**src/rtl/regfile_access_sequencer.sv**
```systemverilog
// regfile_access_sequencer: sequences operand reads and (half-word RMW) writes over a single-ported register file
module regfile_access_sequencer #(
    parameter int DATA_W = 20,
    parameter int HALF_W = 10,
    parameter int ADDR_W = 3
) (
    input  logic              clk,
    input  logic              reset,
    input  logic              req_valid,
    output logic              req_ready,
    input  logic [1:0]        req_op,
    input  logic [ADDR_W-1:0] req_sa,
    input  logic [ADDR_W-1:0] req_sb,
    input  logic [ADDR_W-1:0] req_dst,
    input  logic [DATA_W-1:0] req_wdata,
    input  logic              req_half,
    input  logic              req_hi,
    output logic              rsp_valid,
    input  logic              rsp_ready,
    output logic [DATA_W-1:0] rsp_a,
    output logic [DATA_W-1:0] rsp_b,
    output logic              rsp_err,
    output logic              rf_readsig,
    output logic              rf_writesig,
    output logic [ADDR_W-1:0] rf_sr,
    output logic [ADDR_W-1:0] rf_dr,
    output logic [DATA_W-1:0] rf_data_write,
    input  logic [DATA_W-1:0] rf_data_read
);
    typedef enum logic [2:0] {IDLE, RD_A, RD_B, CAP, RMW_RD, RMW_CAP, WR, RESP} state_t;
    state_t state, next;
    logic [1:0]        op_q;
    logic [ADDR_W-1:0] sa_q, sb_q, dst_q;
    logic [DATA_W-1:0] wd_q, a_q, b_q, ext, merged;
    logic              half_q, hi_q, err_q;
    always_comb begin
        ext = half_q ? DATA_W'(hi_q ? rf_data_read[DATA_W-1:HALF_W] : rf_data_read[HALF_W-1:0]) : rf_data_read;
        merged = hi_q ? {wd_q[HALF_W-1:0], rf_data_read[HALF_W-1:0]} : {rf_data_read[DATA_W-1:HALF_W], wd_q[HALF_W-1:0]};
    end
    always_ff @(posedge clk)
        if (!reset) state <= IDLE;
        else state <= next;
    always_comb begin
        next = state;
        req_ready = 1'b0;
        rsp_valid = 1'b0;
        rf_readsig = 1'b0;
        rf_writesig = 1'b0;
        rf_sr = '0;
        rf_dr = '0;
        rf_data_write = '0;
        case (state)
            IDLE: begin
                req_ready = reset;
                if (req_valid && reset)
                    next = req_op == 2'b11 ? RESP : req_op == 2'b10 ? (req_half ? RMW_RD : WR) : RD_A;
            end
            RD_A: begin
                rf_readsig = 1'b1;
                rf_sr = sa_q;
                next = op_q == 2'b01 ? RD_B : CAP;
            end
            RD_B: begin
                rf_readsig = 1'b1;
                rf_sr = sb_q;
                next = CAP;
            end
            CAP: next = RESP;
            RMW_RD: begin
                rf_readsig = 1'b1;
                rf_sr = dst_q;
                next = RMW_CAP;
            end
            RMW_CAP: next = WR;
            WR: begin
                rf_writesig = 1'b1;
                rf_dr = dst_q;
                rf_data_write = wd_q;
                next = RESP;
            end
            RESP: begin
                rsp_valid = 1'b1;
                if (rsp_ready) next = IDLE;
            end
            default: next = IDLE;
        endcase
        rsp_a = rsp_valid ? a_q : '0;
        rsp_b = rsp_valid ? b_q : '0;
        rsp_err = rsp_valid & err_q;
    end
    always_ff @(posedge clk) begin
        if (!reset) begin
            op_q <= '0;
            sa_q <= '0;
            sb_q <= '0;
            dst_q <= '0;
            wd_q <= '0;
            half_q <= 1'b0;
            hi_q <= 1'b0;
            err_q <= 1'b0;
            a_q <= '0;
            b_q <= '0;
        end else begin
            if (state == IDLE && req_valid) begin
                op_q <= req_op;
                sa_q <= req_sa;
                sb_q <= req_sb;
                dst_q <= req_dst;
                wd_q <= req_wdata;
                half_q <= req_half;
                hi_q <= req_hi;
                err_q <= req_op == 2'b11;
                a_q <= '0;
                b_q <= '0;
            end
            if (state == RD_B) a_q <= ext;
            if (state == CAP && op_q == 2'b01) b_q <= ext;
            if (state == CAP && op_q != 2'b01) a_q <= ext;
            if (state == RMW_CAP) wd_q <= merged;
        end
    end
endmodule

```
**config.mk**
```make
export PLATFORM = asap7
export DESIGN_NAME = regfile_access_sequencer
export DESIGN_NICKNAME = d
export VERILOG_FILES = /design/src/rtl/regfile_access_sequencer.sv
export SDC_FILE = /design/constraint.sdc
export NUM_CORES = 1
export LEC_CHECK = 0
export ABC_CLOCK_PERIOD_IN_PS = 267
export BUFFER_PORTS_ARGS = -buffer_cell BUFx2_ASAP7_75t_R
export CAP_MARGIN = 15
export CORE_MARGIN = 3
export CORE_UTILIZATION = 58
export CORNER = BC
export CTS_CLUSTER_DIAMETER = 5
export DETAILED_ROUTE_END_ITERATION = 8
export GPL_ROUTABILITY_DRIVEN = 0
export GPL_TIMING_DRIVEN = 0
export PLACE_DENSITY = 0.92
export SKIP_LAST_GASP = 1
export SLEW_MARGIN = 20
export SYNTH_ARGS = -nofsm -noshare
export SYNTH_HDL_FRONTEND = slang
export SYNTH_SLANG_ARGS = --single-unit
```
**constraint.sdc**
```tcl
# times in ps, capacitances in fF
create_clock -name clk -period 267 [get_ports clk]
set_input_delay 66.75 -clock clk [delete_from_list [all_inputs] [get_ports clk]]
set_output_delay 66.75 -clock clk [all_outputs]
set_load 1 [all_outputs]
```
**asap7_excerpts/config.mk**
```make
# Some lines of asap7/config.mk
# A value set with ?= is a default, which the design's own settings replace.
export DONT_USE_CELLS          = *x1p*_ASAP7* *xp*_ASAP7*
export DONT_USE_CELLS          += SDF* ICG*
export IO_PLACER_H             ?= M4
export IO_PLACER_V             ?= M5
export PLACE_DENSITY ?= 0.60
export MIN_ROUTING_LAYER       ?= M2
export MIN_CLK_ROUTING_LAYER   ?= M4
export MAX_ROUTING_LAYER       ?= M7
```
**asap7_excerpts/tech.lef**
```lef
# Some lines of asap7/lef/asap7_tech_1x_201209.lef
LAYER M2
  TYPE ROUTING ;
  DIRECTION HORIZONTAL ;
  WIDTH 0.018 ;
  PITCH 0.045 0.036 ;
END M2
LAYER M3
  TYPE ROUTING ;
  DIRECTION VERTICAL ;
  PITCH 0.036 ;
  WIDTH 0.018 ;
END M3
LAYER M4
  TYPE ROUTING ;
  DIRECTION HORIZONTAL ;
  PITCH 0.048 ;
  WIDTH 0.024 ;
END M4
LAYER M5
  TYPE ROUTING ;
  DIRECTION VERTICAL ;
  PITCH 0.048 ;
  WIDTH 0.024 ;
END M5
LAYER M6
  TYPE ROUTING ;
  DIRECTION HORIZONTAL ;
  PITCH 0.064 ;
  WIDTH 0.032 ;
END M6
LAYER M7
  TYPE ROUTING ;
  DIRECTION VERTICAL ;
  PITCH 0.064 ;
  WIDTH 0.032 ;
  TYPE ROUTING ;
  DIRECTION VERTICAL ;
END M7
# Some lines of asap7/lef/asap7sc7p5t_28_R_1x_220121a.lef
SITE asap7sc7p5t
  CLASS CORE ;
  SIZE 0.054 BY 0.270 ;
END asap7sc7p5t
```
**asap7_excerpts/setRC.tcl**
```tcl
# Some lines of asap7/setRC.tcl
# Resistance in kohm and capacitance in fF, per um of wire. Final timing uses extracted values instead.
set_layer_rc -layer M2 -resistance 4.62311E-02 -capacitance 1.84542E-01
set_layer_rc -layer M3 -resistance 3.63251E-02 -capacitance 1.53955E-01
set_layer_rc -layer M4 -resistance 2.03083E-02 -capacitance 1.89434E-01
set_layer_rc -layer M5 -resistance 1.93005E-02 -capacitance 1.71593E-01
set_layer_rc -layer M6 -resistance 1.18619E-02 -capacitance 1.76146E-01
set_layer_rc -layer M7 -resistance 1.25311E-02 -capacitance 1.47030E-01
set_wire_rc -signal -resistance 3.23151E-02 -capacitance 1.73323E-01
set_wire_rc -clock -resistance 5.13971E-02 -capacitance 1.44549E-01
```
**asap7_excerpts/cells.lib**
```liberty
/* An excerpt, not the whole library; the values are those that the flow read. It holds, for a
   selection of cell families, the type with the most total area after synthesis of the first run.
   It also covers part of the worst setup path after synthesis of the first run. Delay tables are
   given for some arcs of that path. All files have the units and conditions of the first.
   Everything else is left out. */
/* asap7/lib/NLDM/asap7sc7p5t_AO_RVT_FF_nldm_211120.lib.gz */
library (asap7sc7p5t_AO_RVT_FF_nldm_211120) {
  delay_model : table_lookup;
  capacitive_load_unit (1,ff);
  leakage_power_unit : "1pW";
  time_unit : "1ps";
  voltage_unit : "1V";
  input_threshold_pct_fall : 50;
  input_threshold_pct_rise : 50;
  nom_temperature : 0;
  nom_voltage : 0.77;
  output_threshold_pct_fall : 50;
  output_threshold_pct_rise : 50;
  slew_lower_threshold_pct_fall : 10;
  slew_lower_threshold_pct_rise : 10;
  slew_upper_threshold_pct_fall : 90;
  slew_upper_threshold_pct_rise : 90;
  operating_conditions (PVT_0P77V_0C) {
    process : 1;
    temperature : 0;
    voltage : 0.77;
  }
  cell (AO32x1_ASAP7_75t_R) {
    area : 0.11664;
    leakage_power () {
      value : 81.0493;
    }
    pin (Y) {
      direction : output;
      function : "(A1 * A2 * A3) + (B1 * B2)";
      max_capacitance : 46.08;
    }
    pin (A1) {
      direction : input;
      capacitance : 0.555933;
    }
    pin (A2) {
      direction : input;
      capacitance : 0.469737;
    }
    pin (A3) {
      direction : input;
      capacitance : 0.517448;
    }
    pin (B1) {
      direction : input;
      capacitance : 0.485909;
    }
    pin (B2) {
      direction : input;
      capacitance : 0.443089;
    }
  }
}
/* asap7/lib/NLDM/asap7sc7p5t_OA_RVT_FF_nldm_211120.lib.gz */
library (asap7sc7p5t_OA_RVT_FF_nldm_211120) {
  cell (OA21x2_ASAP7_75t_R) {
    area : 0.10206;
    leakage_power () {
      value : 118.393;
    }
    pin (Y) {
      direction : output;
      function : "(A1 * B) + (A2 * B)";
      max_capacitance : 92.16;
    }
    pin (A1) {
      direction : input;
      capacitance : 0.618357;
    }
    pin (A2) {
      direction : input;
      capacitance : 0.64849;
    }
    pin (B) {
      direction : input;
      capacitance : 0.636321;
    }
  }
}
/* asap7/lib/NLDM/asap7sc7p5t_SIMPLE_RVT_FF_nldm_211120.lib.gz */
library (asap7sc7p5t_SIMPLE_RVT_FF_nldm_250407) {
  lu_table_template (delay_template_7x7) {
    variable_1 : input_net_transition;
    variable_2 : total_output_net_capacitance;
  }
  cell (NOR2x1_ASAP7_75t_R) {
    area : 0.08748;
    cell_leakage_power : 45.8729;
    leakage_power () {
      value : 45.8729;
    }
    pin (Y) {
      direction : output;
      function : "(!A * !B)";
      max_capacitance : 46.08;
      timing () {
        related_pin : "B";
        timing_sense : negative_unate;
        timing_type : combinational;
        cell_rise (delay_template_7x7) {
          index_1 ("5, 10, 20, 40, 80, 160, 320");
          index_2 ("0.72, 1.44, 2.88, 5.76, 11.52, 23.04, 46.08");
          values ( \
            "5.97304, 7.93538, 11.7201, 19.1487, 33.8854, 63.3077, 122.093", \
            "7.35075, 9.4301, 13.2457, 20.7021, 35.4657, 64.9064, 123.721", \
            "9.11875, 11.9025, 16.3684, 23.8618, 38.6546, 68.128, 126.977", \
            "11.4874, 15.1058, 20.9371, 30.0901, 45.1159, 74.5354, 133.43", \
            "14.5919, 19.3293, 27.0275, 39.0425, 57.5385, 87.6138, 146.398", \
            "18.7822, 24.9336, 34.8863, 50.7146, 75.1764, 112.421, 172.605", \
            "24.3169, 32.3296, 45.2711, 65.9873, 98.0907, 147.468, 222.148" \
          );
        }
      }
    }
    pin (A) {
      direction : input;
      capacitance : 1.08944;
    }
    pin (B) {
      direction : input;
      capacitance : 1.10419;
    }
  }
  cell (OR3x1_ASAP7_75t_R) {
    area : 0.08748;
    pin (Y) {
      direction : output;
      function : "(A) + (B) + (C)";
      max_capacitance : 46.08;
      timing () {
        related_pin : "B";
        timing_sense : positive_unate;
        timing_type : combinational;
        cell_fall (delay_template_7x7) {
          index_1 ("5, 10, 20, 40, 80, 160, 320");
          index_2 ("0.72, 1.44, 2.88, 5.76, 11.52, 23.04, 46.08");
          values ( \
            "19.2169, 21.7814, 26.0397, 33.4254, 47.1044, 73.8192, 127.044", \
            "20.2748, 22.8326, 27.0857, 34.4821, 48.1633, 74.8882, 128.115", \
            "22.4748, 25.0305, 29.2927, 36.6892, 50.3726, 77.0935, 130.352", \
            "25.9875, 28.6273, 33.0291, 40.5594, 54.3197, 81.0686, 134.302", \
            "31.447, 34.216, 38.7115, 46.3394, 60.2711, 87.1582, 140.417", \
            "40.3625, 43.3191, 47.9924, 55.8124, 69.782, 96.7108, 150.181", \
            "54.7927, 58.0733, 63.2417, 71.4313, 85.6963, 112.686, 165.906" \
          );
        }
      }
    }
    pin (A) {
      direction : input;
      capacitance : 0.653695;
    }
    pin (B) {
      direction : input;
      capacitance : 0.613187;
    }
    pin (C) {
      direction : input;
      capacitance : 0.646268;
    }
  }
}
/* asap7/lib/NLDM/asap7sc7p5t_SEQ_RVT_FF_nldm_220123.lib */
library (asap7sc7p5t_SEQ_RVT_FF_nldm_220123) {
  cell (DFFHQNx1_ASAP7_75t_R) {
    area : 0.2916;
    leakage_power () {
      value : 150.698;
    }
    pin (QN) {
      direction : output;
      function : "IQN";
      max_capacitance : 46.08;
    }
    pin (CLK) {
      direction : input;
      capacitance : 0.52201;
    }
    pin (D) {
      direction : input;
      capacitance : 0.62135;
    }
    ff (IQN,IQNN) {
      clocked_on : "CLK";
      next_state : "!D";
    }
  }
}
```
# Yosys cells after proc, flatten, opt, wreduce, memory -nomap -nowiden
# Index checks and enable logic that the tools add are counted.
dict set report totals {
  ff_bits 77
  latch_bits 0
  ramBits 0
  romBits 0
  output_inout_bits 71
  elab_cells 64
  n_memories 0
}
dict set report op_classes {
  addsub 0
  multipliers 0
  n_div 0
  n_lt_le_gt_ge 0
  eq_ne 14
  shifts 0
  mux 25
  n_bitwise 1
  reduce_logical 12
}
# operator count
set op_table {}
lappend op_table {{two-way mux 20 bit} 11}
lappend op_table {{case mux 3 bit (7 select lines)} 1}
lappend op_table {{two-way mux 3 bit} 5}
lappend op_table {{equality test 3 bit, second input constant} 4}
lappend op_table {{two-way mux 10 bit} 1}
lappend op_table {{case mux 3 bit (3 select lines)} 1}
lappend op_table {{equality test 3 x 2 -> 1 bit, second input constant} 2}
lappend op_table {{!= test 2 bit, second input constant} 3}
lappend op_table {{two-way mux 1 bit} 5}
lappend op_table {{equality test 2 bit, second input constant} 2}
lappend op_table {{logical AND 1 bit} 4}
lappend op_table {{AND reduction 2 bit} 2}
lappend op_table {{nonzero test 2 bit} 2}
lappend op_table {{equality test 3 x 1 -> 1 bit, second input constant} 1}
lappend op_table {{zero test 3 bit} 1}
lappend op_table {{nonzero test 3 bit} 1}
lappend op_table {{OR reduction 3 bit} 1}
lappend op_table {{equality test 2 x 1 -> 1 bit, second input constant} 1}
lappend op_table {{two-way mux 2 bit} 1}
lappend op_table {{!= test 2 x 1 -> 1 bit, second input constant} 1}
lappend op_table {{OR reduction 2 bit} 1}
lappend op_table {{bitwise AND 1 bit} 1}

# Logic depth before layout (Yosys ltp)
# Gate-level depths: netlist of the first run.
dict set report logic_depth {
  ltp_word 5
  ltp_mapped 6
  ltp_nobuf 4
}

# Worst setup path before layout of the first run
# No wires, ideal clock.
dict set report synth_path {
  path_type {reg2out}
  start {register state[1]}
  end {output port rf_data_write[10]}
  t_arrival_ps 147.9
  required_ps 200.2
  slack_ps 52.3
  path_stages_with_launch 6
  path_buffers 3
  path_cell_list {DFFHQNx1 > BUFx4f > OR3x1 > BUFx2 > BUFx3 > NOR2x1}
}
dict set report synth_between {
  elab_chain_len 2
}
# item line
set synth_lines {}
lappend synth_lines {{start: declaration} 31} ;# state_t state, next;
lappend synth_lines {{start signal: assignment} 42} ;# else state <= next;
lappend synth_lines {{equality test 3 bit} 52} ;# case (state)
lappend synth_lines {{two-way mux 20 bit} 52}
lappend synth_lines {{end: declaration} 27} ;# output logic [DATA_W-1:0] rf_data_write,
# No other way between the ends.

# Final worst setup path of the first run
dict set report layout_path {
  start {register state[2]}
  end {output port rf_data_write[6]}
}
# The elaborated chain is that of the path after synthesis.

# The excerpt's cells in the synthesized netlist of the first run
# cell count area_um2
set synth_cells_by_type {}
lappend synth_cells_by_type {DFFHQNx1 77 22.453}
lappend synth_cells_by_type {NOR2x1 99 8.661}
lappend synth_cells_by_type {OA21x2 53 5.409}
lappend synth_cells_by_type {AO32x1 41 4.782}
lappend synth_cells_by_type {OR3x1 5 0.437}
lappend synth_cells_by_type {{other types (22)} 231 19.289}
lappend synth_cells_by_type {total 506 61.032}

# Slew, load and delay along the worst setup path after synthesis of the first run
# No wires, ideal clock.
dict set report synth_launch {
  path_type {reg2out}
  launch_clock_arrival_ps 0.0
}
# cell pins edge_in_out in_slew_ps fanout output_load_fF cell_delay_ps
set synth_arcs {}
lappend synth_arcs {DFFHQNx1 {CLK -> QN} {rise -> fall} 0.0 6 5.10 46.9}
lappend synth_arcs {BUFx4f {A -> Y} {fall -> fall} 35.1 10 7.99 24.8}
lappend synth_arcs {OR3x1 {B -> Y} {fall -> fall} 14.1 1 0.58 20.7}
lappend synth_arcs {BUFx2 {A -> Y} {fall -> fall} 8.0 6 5.80 20.4}
lappend synth_arcs {BUFx3 {A -> Y} {fall -> fall} 17.4 10 11.02 24.8}
lappend synth_arcs {NOR2x1 {B -> Y} {fall -> rise} 21.3 1 1.00 10.4}
dict set report synth_path_end {
  t_arrival_ps 147.9
  required_ps 200.3
  slack_ps 52.3
}

==> results of run 1 <==
## per-stage QoR
| step | std cells | hold WS (ps) |
|---|---|---|
| after CTS | 735 | 35.8 |
| after floorplan | 506 | 47.7 |
| after global routing | 740 | 33.4 |
| after detailed placement | 707 | 49.0 |
| after global placement | 707 | 48.5 |
| final | 740 | 35.2 |
## flip-flops by register name, summed over array words and instances, names as in the netlist
name	cells
a_q	20
b_q	20
dst_q	3
err_q	1
half_q	1
hi_q	1
op_q	2
sa_q	3
sb_q	3
state	3
wd_q	20
## layer usage
metal	up-vias	routed length, µm
M7	-	0
M6	0	0
M4	93	325
M1	2044	-
M5	2	131
M3	473	882
M2	2775	513
## Yosys cell counts
cell type,instances,share of area (%)
AO21x1,23,3.3
OA21x2,53,8.9
OR5x1,1,0.19
INVx2,1,0.096
AND2x2,25,3.6
INVx1,51,3.7
BUFx3,10,1.4
NAND2x2,1,0.24
AO22x1,3,0.65
NAND2x1,14,2.0
AOI21x1,1,0.19
OR3x1,5,0.72
AO31x2,2,0.76
NOR2x1,99,14
OR2x2,5,0.72
BUFx6f,1,0.24
DFFHQNx1,77,37
AND3x1,27,3.9
OAI21x1,1,0.19
AND4x1,2,0.33
OAI22x1,3,0.72
OA211x2,25,4.8
AO32x1,41,7.8
AND3x4,1,0.33
BUFx2,30,3.6
BUFx4f,3,0.57
OR4x1,1,0.17
## layout by cell type, fill, tap and decap left out, types with 2 or more instances in the layout
master / n
BUFx3: 23
INVx2: 2
BUFx2: 160
AO22x1: 3
DFFHQNx2: 3
NOR2x1: 99
OR3x1: 5
NAND2x1: 13
INVx1: 50
NAND2x2: 2
OA211x2: 25
OAI22x1: 3
BUFx12: 3
AO21x1: 23
AO32x1: 41
AO31x2: 2
OA21x2: 53
AND3x1: 27
BUFx4f: 5
AND2x2: 25
AND4x1: 2
DFFHQNx1: 74
OR2x2: 5
BUFx6f: 12
## power by group
| part | internal [mW] | total [mW] | leakage, nW | switching (mW) |
|---|---|---|---|---|
| Sequential | 0.504 | 0.545 | 12.7 | 0.0406 |
| Combinational | 0.196 | 0.401 | 36.0 | 0.204 |
| Clock | 0.143 | 0.299 | 1.33 | 0.157 |
| Total | 0.843 | 1.24 | 50.0 | 0.402 |
## critical path: stages, from the launching register on
cell and delay [ps]:
DFFHQNx2 53, BUFx6f 18, OR3x1 22, BUFx6f 16
BUFx6f 16, NOR2x1 8, BUFx2 15
## path summary, 6_finish.rpt
path              startpoint               end  depth (start not counted)
hold reg to reg      a_q[17]           a_q[17]                          2
setup / recovery    state[2]  rf_data_write[6]                          6
hold / removal     req_sa[1]           sa_q[1]                          2
setup reg to reg    state[1]           wd_q[7]                          7
## layout make-up
class | instances | area, µm² | area share, %
multi-input cells | 333 | 32.8 | 42.8
clock buffers | 15 | 1.62 | 2.11
inverters | 52 | 2.30 | 3.01
flip-flops and latches | 77 | 22.5 | 29.4
plain buffers | 43 | 4.11 | 5.37
well taps | 74 | 2.16 | 2.82
clock inverters | 1 | 0.102 | 0.133
repair buffers | 145 | 11.0 | 14.3
## cells by family after synthesis
family / after synthesis
buffers and inverters: 96
AND/OR/NAND/NOR: 181
AO/OA/AOI/OAI: 152
flip-flops: 77
## what timing repair did
action / 4_1_cts / 5_1_grt
setup buffers: 10 / 6
cloned: 2 / 0
pin swaps: 1 / 0
setup endpoints to repair: 64 / 64
resized for setup: 23 / 11
==> results.sh, run 1 <==
export IMPL_fin_util_pct=75.1
export IMPL_maxSlewHeadroom_pct=83.8
export IMPL_postRouteAntennaNets=0
export IMPL_start_util_pct=59.9
export IMPL_via_per_inst=7.28
export IMPL_grt_overflow=0
export IMPL_rows=37
export IMPL_grt_busiest_layer="M3"
export IMPL_placed_cell_area_um2=72.4
export IMPL_synth_compound_area_share_pct=27.3
export IMPL_clock_path_buffers=2
export IMPL_cts_tree="built"
export IMPL_worst_pin_slew_ps=51.9
export IMPL_final_layout_size_suffix_gt1_share_pct=48.3
export IMPL_drv_cap=0
export IMPL_crit_required_ps=200
export IMPL_clkSinkCount=77
export IMPL_first_global_vias=4943
export IMPL_syn_nets=563
export IMPL_fin_skew_ps=5.05
export IMPL_synth_simple_area_share_pct=26.3
export IMPL_hpwl_mm=1.44
export IMPL_power_leakage_nw=50.0
export IMPL_synth_area_um2=61.0
export IMPL_dr_pass1_iters=4
export IMPL_ff2ff_setup_slack_ps=61
export IMPL_finalCritPeriodShare_pct=100
export IMPL_hold_buffers=0
export IMPL_hold_viol=0
export IMPL_vias=5387
export IMPL_synth_xor_area_share_pct=0
export IMPL_outcome="finished clean"
export IMPL_period_needed_ps=267
export IMPL_core_area_um2=102
export IMPL_worst_setup_path_type="reg -> out"
export IMPL_cts_buffers=9
export IMPL_max_clock_freq_mhz=3750
export IMPL_ir_drop_v=0.00530
export IMPL_grt_pass1_wl_mm=2.71
export IMPL_die_h_um=16.3
export IMPL_drc=0
export IMPL_yosysSeqAreaShare_pct=36.8
export IMPL_cp_data_arrival_time_ps=200
export IMPL_yosys_register_bits=77
export IMPL_io_pins=128
export IMPL_root_buffer="BUFx2"
export IMPL_path_max_fanout=7
export IMPL_clk_latency_ps=49
export IMPL_power_total_mw=1.24
export IMPL_final_setup_tns_ps=0
export IMPL_pre_cts_slack_ps=24.4
export IMPL_clk_pin_slew_ps=31
export IMPL_synthAdderAreaFrac_pct=0
export IMPL_hp_class="in -> reg"
export IMPL_drt_initial_drc_count=123
export IMPL_nNetsFinal=718
export IMPL_cp_start_kind="flop"
export IMPL_gr_usage_m2_pct=14.4
export IMPL_end_kind="output port"
export IMPL_powerDensity_nw_per_um2=16300
export IMPL_diodes=0
export IMPL_numPortBuffers=127
export IMPL_ys_types=27
export IMPL_htreeDepth=3
export IMPL_stdcell_area_um2=76.6
export IMPL_drv_slew=0
export IMPL_grt_max_degree=13
export IMPL_grt_use_m3_pct=16.2
export IMPL_fin_ws_ps=0.0388
export IMPL_rsz0062_at_grt="yes"
export IMPL_grt_usage_pct=8.10
export IMPL_setup_viol=0
export IMPL_dieArea_um2=264
export IMPL_netlist_instances=506
export IMPL_fillCellCount=501
export IMPL_wl_per_cell_um=2.51
export IMPL_syn_to_final_growth_pct=25.4
export IMPL_avgSynthCellArea_um2=0.121
export IMPL_die_w_um=16.3
export IMPL_wirelength_mm=1.85
export IMPL_yosysWarnings=1
export IMPL_synth_comb_area_leader="compound AO/OA/AOI/OAI gates"
export IMPL_grtUsagem4_pct=5.57
Note: power is estimated with default switching activity, not from simulation.
==> run 2, diff against run 1 <==
==> constraint.sdc (replaced) <==
# times in ps, capacitances in fF
create_clock -name clk -period 267 [get_ports clk]
set_input_delay 40.05 -clock clk [delete_from_list [all_inputs] [get_ports clk]]
set_output_delay 40.05 -clock clk [all_outputs]
set_load 1 [all_outputs]
==> run 2 against run 1 <==
  * Worst hold slack got worse by 26 ps
  * Combinational power shrank 7.7%
  * First-iteration DRC count is 57% higher
  * Register-to-register slack gained 17 ps
  * Clock power is essentially flat
  * Maximum frequency grew 2.2%
  * Clock skew down 0.061 ps
  * Critical path type unchanged
  * Critical endpoint unchanged
  * Largest cell class unchanged
==> results.sh, run 2 (synthesized netlist as in run 1, its figures left out) <==
export IMPL_outcome="finished clean"
export IMPL_worst_pin_slew_ps=51.9
export IMPL_stdcell_area_um2=74.6
export IMPL_worst_setup_path_type="reg -> out"
export IMPL_fin_ws_ps=5.70
export IMPL_cts_buffers=9
export IMPL_dp_cells=707
export IMPL_end_kind="output port"
export IMPL_start_util_pct=59.9
export IMPL_cpMostUsedCell="BUFx2"
export IMPL_fin_skew_ps=4.99
export IMPL_cp_start_kind="flop"
export IMPL_die_h_um=16.3
export IMPL_hold_viol=0
export IMPL_setup_viol=0
export IMPL_finalNonFillerCells=726
export IMPL_crit_slowest_cell="DFFHQNx2"
export IMPL_cts_tree="built"
export IMPL_max_clock_freq_mhz=3830
export IMPL_die_w_um=16.3
export IMPL_power_leakage_nw=46.5
export IMPL_postRouteAntennaNets=0
export IMPL_vias=5242
export IMPL_wl_per_cell_um=2.44
export IMPL_grt_max_degree=13
export IMPL_slowest_delay_ps=53
export IMPL_nNetsFinal=704
export IMPL_drv_cap=0
export IMPL_ir_drop_v=0.00496
export IMPL_rsz0062_at_grt="yes"
export IMPL_cp_data_arrival_time_ps=221
export IMPL_clk_latency_ps=49
export IMPL_clock_path_buffers=2
export IMPL_maxSlewHeadroom_pct=83.8
export IMPL_rows=37
export IMPL_placed_cell_area_um2=72.4
export IMPL_clkSinkCount=77
export IMPL_htreeDepth=3
export IMPL_finalCritPeriodShare_pct=97.9
export IMPL_root_buffer="BUFx2"
export IMPL_hp_start="req_sa[1]"
export IMPL_powerDensity_nw_per_um2=16300
export IMPL_grt_pass1_wl_mm=2.62
export IMPL_io_pins=128
export IMPL_fillCellCount=535
export IMPL_drt_initial_drc_count=193
export IMPL_core_area_um2=102
export IMPL_regToRegStartpoint="state[1]"
export IMPL_grt_overflow=0
export IMPL_grt_usage_pct=7.82
export IMPL_wl_m4_um=312
export IMPL_syn_to_final_growth_pct=22.2
export IMPL_diodes=0
export IMPL_dieArea_um2=264
export IMPL_layout_commonest_cell="BUFx2"
export IMPL_startpoint="state[1]"
export IMPL_numPortBuffers=127
export IMPL_drc=0
export IMPL_wl_m2_um=496
export IMPL_dr_pass1_iters=4
export IMPL_hp_class="in -> reg"
export IMPL_multi_input_area_um2=32.7
export IMPL_first_global_vias=4838
export IMPL_drv_slew=0
export IMPL_routed_wl_m3_um=818
export IMPL_final_cell_mix="168 x BUFx2, 99 x NOR2x1, 75 x DFFHQNx1"
export IMPL_path_max_fanout=10
export IMPL_period_needed_ps=261
export IMPL_wirelength_mm=1.77
export IMPL_hpwl_mm=1.44
export IMPL_via_per_inst=7.22
export IMPL_pre_cts_slack_ps=51.1
export IMPL_seq_area_um2=22.5
export IMPL_crit_required_ps=227
export IMPL_clk_pin_slew_ps=30
export IMPL_final_layout_size_suffix_gt1_share_pct=46.8
export IMPL_crit_chain="BUFx4f -> OR3x1 -> BUFx2 -> BUFx6f -> NOR2x1 -> BUFx2"
export IMPL_largestRegisters="a_q (20), b_q (20), wd_q (20)"
run 2: changes by cell type in the layout (fill, tap and decap cells not counted), sizes merged:
| cell | change |
|---|---|
| BUF | -14 |
run 2: final cells by class:
cell class | count | area share, %
flip-flops and latches | 77 | 30.1
well taps | 74 | 2.89
repair buffers | 130 | 12.8
multi-input cells | 333 | 43.9
clock buffers | 15 | 2.17
plain buffers | 44 | 4.93
inverters | 52 | 3.07
clock inverters | 1 | 0.137
run 2: worst max-delay path, delay by kind of cell, from the launching register on:
kind / cells / cell delay [ps]
buffers and inverters: 4 / 84
flip-flops: 1 / 53
AND/OR/NAND/NOR: 2 / 32
run 2: metrics by stage:
stage | hold slack (ps) | total power [mW] | util [%] | setup TNS (ps)
floorplan | 47.7 | 0.852 | - | 0
global placement | 48.5 | 0.916 | 71.1 | 0
detailed placement | 49.0 | 0.922 | 71.1 | 0
CTS | 9.07 | 1.21 | 72.9 | 0
global route | 6.08 | 1.24 | 73.1 | -1.52
finish | 8.85 | 1.21 | 73.1 | 0
run 2: worst paths after layout:
path	endpoint	slack, ps	cells past startpoint
worst max-delay path	rf_data_write[6]	6	6
worst min-delay path	sa_q[1]	9	2
worst max register to register	wd_q[7]	78	6
worst min register to register	a_q[11]	50	2
run 2: where the power goes:
part,internal (mW),total (mW),switching (mW)
combinational,0.178,0.370,0.193
clock,0.143,0.299,0.156
sequential,0.504,0.546,0.0415
run 2: timing repair:
| action | CTS | global route |
|---|---|---|
| endpoints found under the setup margin | 17 | 19 |
| setup buffers | 2 | 1 |
| endpoints found under the hold margin | 0 | 0 |
| gates cloned | 0 | 0 |
| hold buffers | 0 | 0 |
| resized for setup | 2 | 4 |
run 2: layer usage:
metal | global-route usage (%) | share of wire, % | up-vias
M1 | - | - | 2016
M2 | 13.9 | 28 | 2678
M3 | 15.2 | 46 | 445
M4 | 5.57 | 18 | 103
M5 | 3.73 | 8.1 | 0
M6 | 0 | 0 | 0
M7 | 0 | 0 | -
==> run 3, diff against run 2 <==
--- a/config.mk
+++ b/config.mk
@@ -9,13 +9,14 @@
 export BUFFER_PORTS_ARGS = -buffer_cell BUFx2_ASAP7_75t_R
 export CAP_MARGIN = 15
 export CORE_MARGIN = 3
-export CORE_UTILIZATION = 58
+export CORE_UTILIZATION = 55
 export CORNER = BC
 export CTS_CLUSTER_DIAMETER = 5
 export DETAILED_ROUTE_END_ITERATION = 8
 export GPL_ROUTABILITY_DRIVEN = 0
 export GPL_TIMING_DRIVEN = 0
-export PLACE_DENSITY = 0.92
+export PLACE_DENSITY = 0.88
+export SETUP_SLACK_MARGIN = 5.0
 export SKIP_LAST_GASP = 1
 export SLEW_MARGIN = 20
 export SYNTH_ARGS = -nofsm -noshare
==> run 3 against run 2 <==
  * Clock skew is 1.1 ps lower
  * Final cell count grew 0.14%
  * Cell area is 0.39% higher
  * Count of clock-buffer cells in the layout down 1
  * Power rose by 2.6%
  * Register-to-register slack got worse by 3 ps
  * Sequential power about the same
  * Utilization decreased by 3.5 points
  * First-iteration DRC count down 44%
  * Global-route usage decreased by 0.49 points
  * Critical endpoint is now rsp_a[17]
  * Largest cell class unchanged
==> results.sh, run 3 (synthesized netlist as in run 1, its figures left out) <==
export IMPL_htreeDepth=3
export IMPL_clkPwrFrac_pct=26.5
export IMPL_ir_drop_v=0.00778
export IMPL_worst_pin_slew_ps=50.2
export IMPL_cts_buffers=9
export IMPL_grt_use_m3_pct=13.7
export IMPL_first_global_vias=4851
export IMPL_via_per_inst=7.25
export IMPL_layout_commonest_cell="BUFx2"
export IMPL_wirelength_mm=1.73
export IMPL_path_max_fanout=10
export IMPL_hold_depth=2
export IMPL_end_kind="output port"
export IMPL_gr_usage_m2_pct=12.9
export IMPL_rr_endpoint="wd_q[5]"
export IMPL_finalCritPeriodShare_pct=95.8
export IMPL_syn_to_final_growth_pct=22.7
export IMPL_root_buffer="BUFx2"
export IMPL_period_needed_ps=256
export IMPL_rows=38
export IMPL_grt_max_degree=13
export IMPL_hold_buffers=0
export IMPL_clkSinkCount=77
export IMPL_clock_path_buffers=2
export IMPL_hold_end="dst_q[1]"
export IMPL_regToRegStartpoint="state[1]"
export IMPL_hp_class="in -> reg"
export IMPL_grt_pass1_wl_mm=2.59
export IMPL_final_cell_mix="166 x BUFx2, 99 x NOR2x1, 75 x DFFHQNx1"
export IMPL_reg2reg_depth=6
export IMPL_fin_util_pct=69.7
export IMPL_ff2ff_setup_slack_ps=75
export IMPL_internal_power_mw=0.859
export IMPL_dr_pass1_iters=4
export IMPL_grt_busiest_layer="M3"
export IMPL_worst_setup_path_type="reg -> out"
export IMPL_rsz0062_at_grt="yes"
export IMPL_wl_per_cell_um=2.38
export IMPL_die_h_um=16.5
export IMPL_drv_slew=0
export IMPL_numPortBuffers=127
export IMPL_drt_initial_drc_count=108
export IMPL_clk_pin_slew_ps=28
export IMPL_cp_data_arrival_time_ps=216
export IMPL_hold_viol=0
export IMPL_dieArea_um2=273
export IMPL_p_comb_share_pct=29.8
export IMPL_io_pins=128
export IMPL_maxSlewHeadroom_pct=84.3
export IMPL_clk_latency_ps=48
export IMPL_postRouteAntennaNets=0
export IMPL_whs_ps=9.98
export IMPL_seq_area_um2=22.5
export IMPL_p_sw_mw=0.386
export IMPL_power_leakage_nw=46.9
export IMPL_diodes=0
export IMPL_switching_share_pct=31.0
export IMPL_grt_usage_pct=7.32
export IMPL_hpwl_mm=1.42
export IMPL_crit_required_ps=227
export IMPL_grtUsagem4_pct=6.36
export IMPL_die_w_um=16.5
export IMPL_grt_overflow=0
export IMPL_final_layout_size_suffix_gt1_share_pct=46.7
export IMPL_powerDensity_nw_per_um2=16600
export IMPL_drv_cap=0
export IMPL_fin_skew_ps=3.88
export IMPL_largestRegisters="a_q (20), b_q (20), wd_q (20)"
export IMPL_outcome="finished clean"
export IMPL_start_util_pct=56.8
export IMPL_drc=0
export IMPL_fillCellCount=588
export IMPL_multi_input_area_um2=32.7
export IMPL_nNetsFinal=704
export IMPL_core_area_um2=107
export IMPL_setup_viol=0
export IMPL_hp_start="req_dst[1]"
export IMPL_cp_start_kind="flop"
export IMPL_max_clock_freq_mhz=3910
export IMPL_vias=5270
export IMPL_cts_tree="built"
export IMPL_seqPwrFrac_pct=43.7
export IMPL_final_setup_tns_ps=0
run 3: cell count changes in the layout (fill, tap and decap cells not counted):
cell | previous run | this run
INVx5 | 1 | 0
BUFx24 | 0 | 1
BUFx4f | 4 | 3
BUFx2 | 168 | 166
BUFx3 | 11 | 12
INVx3 | 0 | 1
run 3: worst max-delay path: stages, from the launching register on:
cell and delay (ps):
DFFHQNx2 56, OR3x1 24, BUFx2 25, BUFx2 34
NOR2x1 11, BUFx2 16
run 3: cell type report:
cell class | count | area share, %
multi-input combinational | 333 | 43.7
sequential | 77 | 30.0
timing repair buffer | 130 | 12.7
buffer | 44 | 4.93
inverter | 52 | 3.06
tap | 76 | 2.96
clock buffer | 14 | 2.49
clock inverter | 1 | 0.0974
run 3: metal layers:
layer	part of all wire (%)	wire length [µm]	vias to the layer above
M1	-	-	2015
M2	29	501	2721
M3	45	770	445
M4	20	346	89
M5	6.4	110	0
M6	0	0	0
M7	0	0	-
run 3: timing repair:
action | 4_1_cts | 5_1_grt
hold endpoints to repair | 0 | 0
resized for setup | 2 | 5
setup buffers | 1 | 2
endpoints found under the setup margin | 23 | 58
run 3: how the worst max path moves through the flow:
stage	startpoint	to	slack, ps
6_report	state[0]	rsp_a[17]	11
3_5_place_dp	state[1]	rf_data_write[15]	55
5_1_grt	state[0]	rsp_a[9]	2
2_1_floorplan	state[1]	rf_data_write[10]	79
3_3_place_gp	state[1]	rf_data_write[6]	56
4_1_cts	state[0]	rf_data_write[15]	6
run 3: through the flow:
step                      power (mW)  worst slack [ps]  instances  area [µm²]
after detailed placement       0.922              54.7        709        72.5
after CTS                       1.24              5.52        725        74.6
after global placement         0.917              56.3        709        72.5
after floorplan                0.852              79.0        506        61.0
after global routing            1.27              2.24        727        74.9
final                           1.25              11.2        727        74.9
run 3: power by group through the flow:
stage	registers (mW)	logic, mW	clock network (mW)
5_1_grt	0.547	0.383	0.344
6_report	0.545	0.371	0.330
2_1_floorplan	0.558	0.294	0
3_3_place_gp	0.562	0.355	0
3_5_place_dp	0.562	0.359	0
4_1_cts	0.545	0.363	0.330
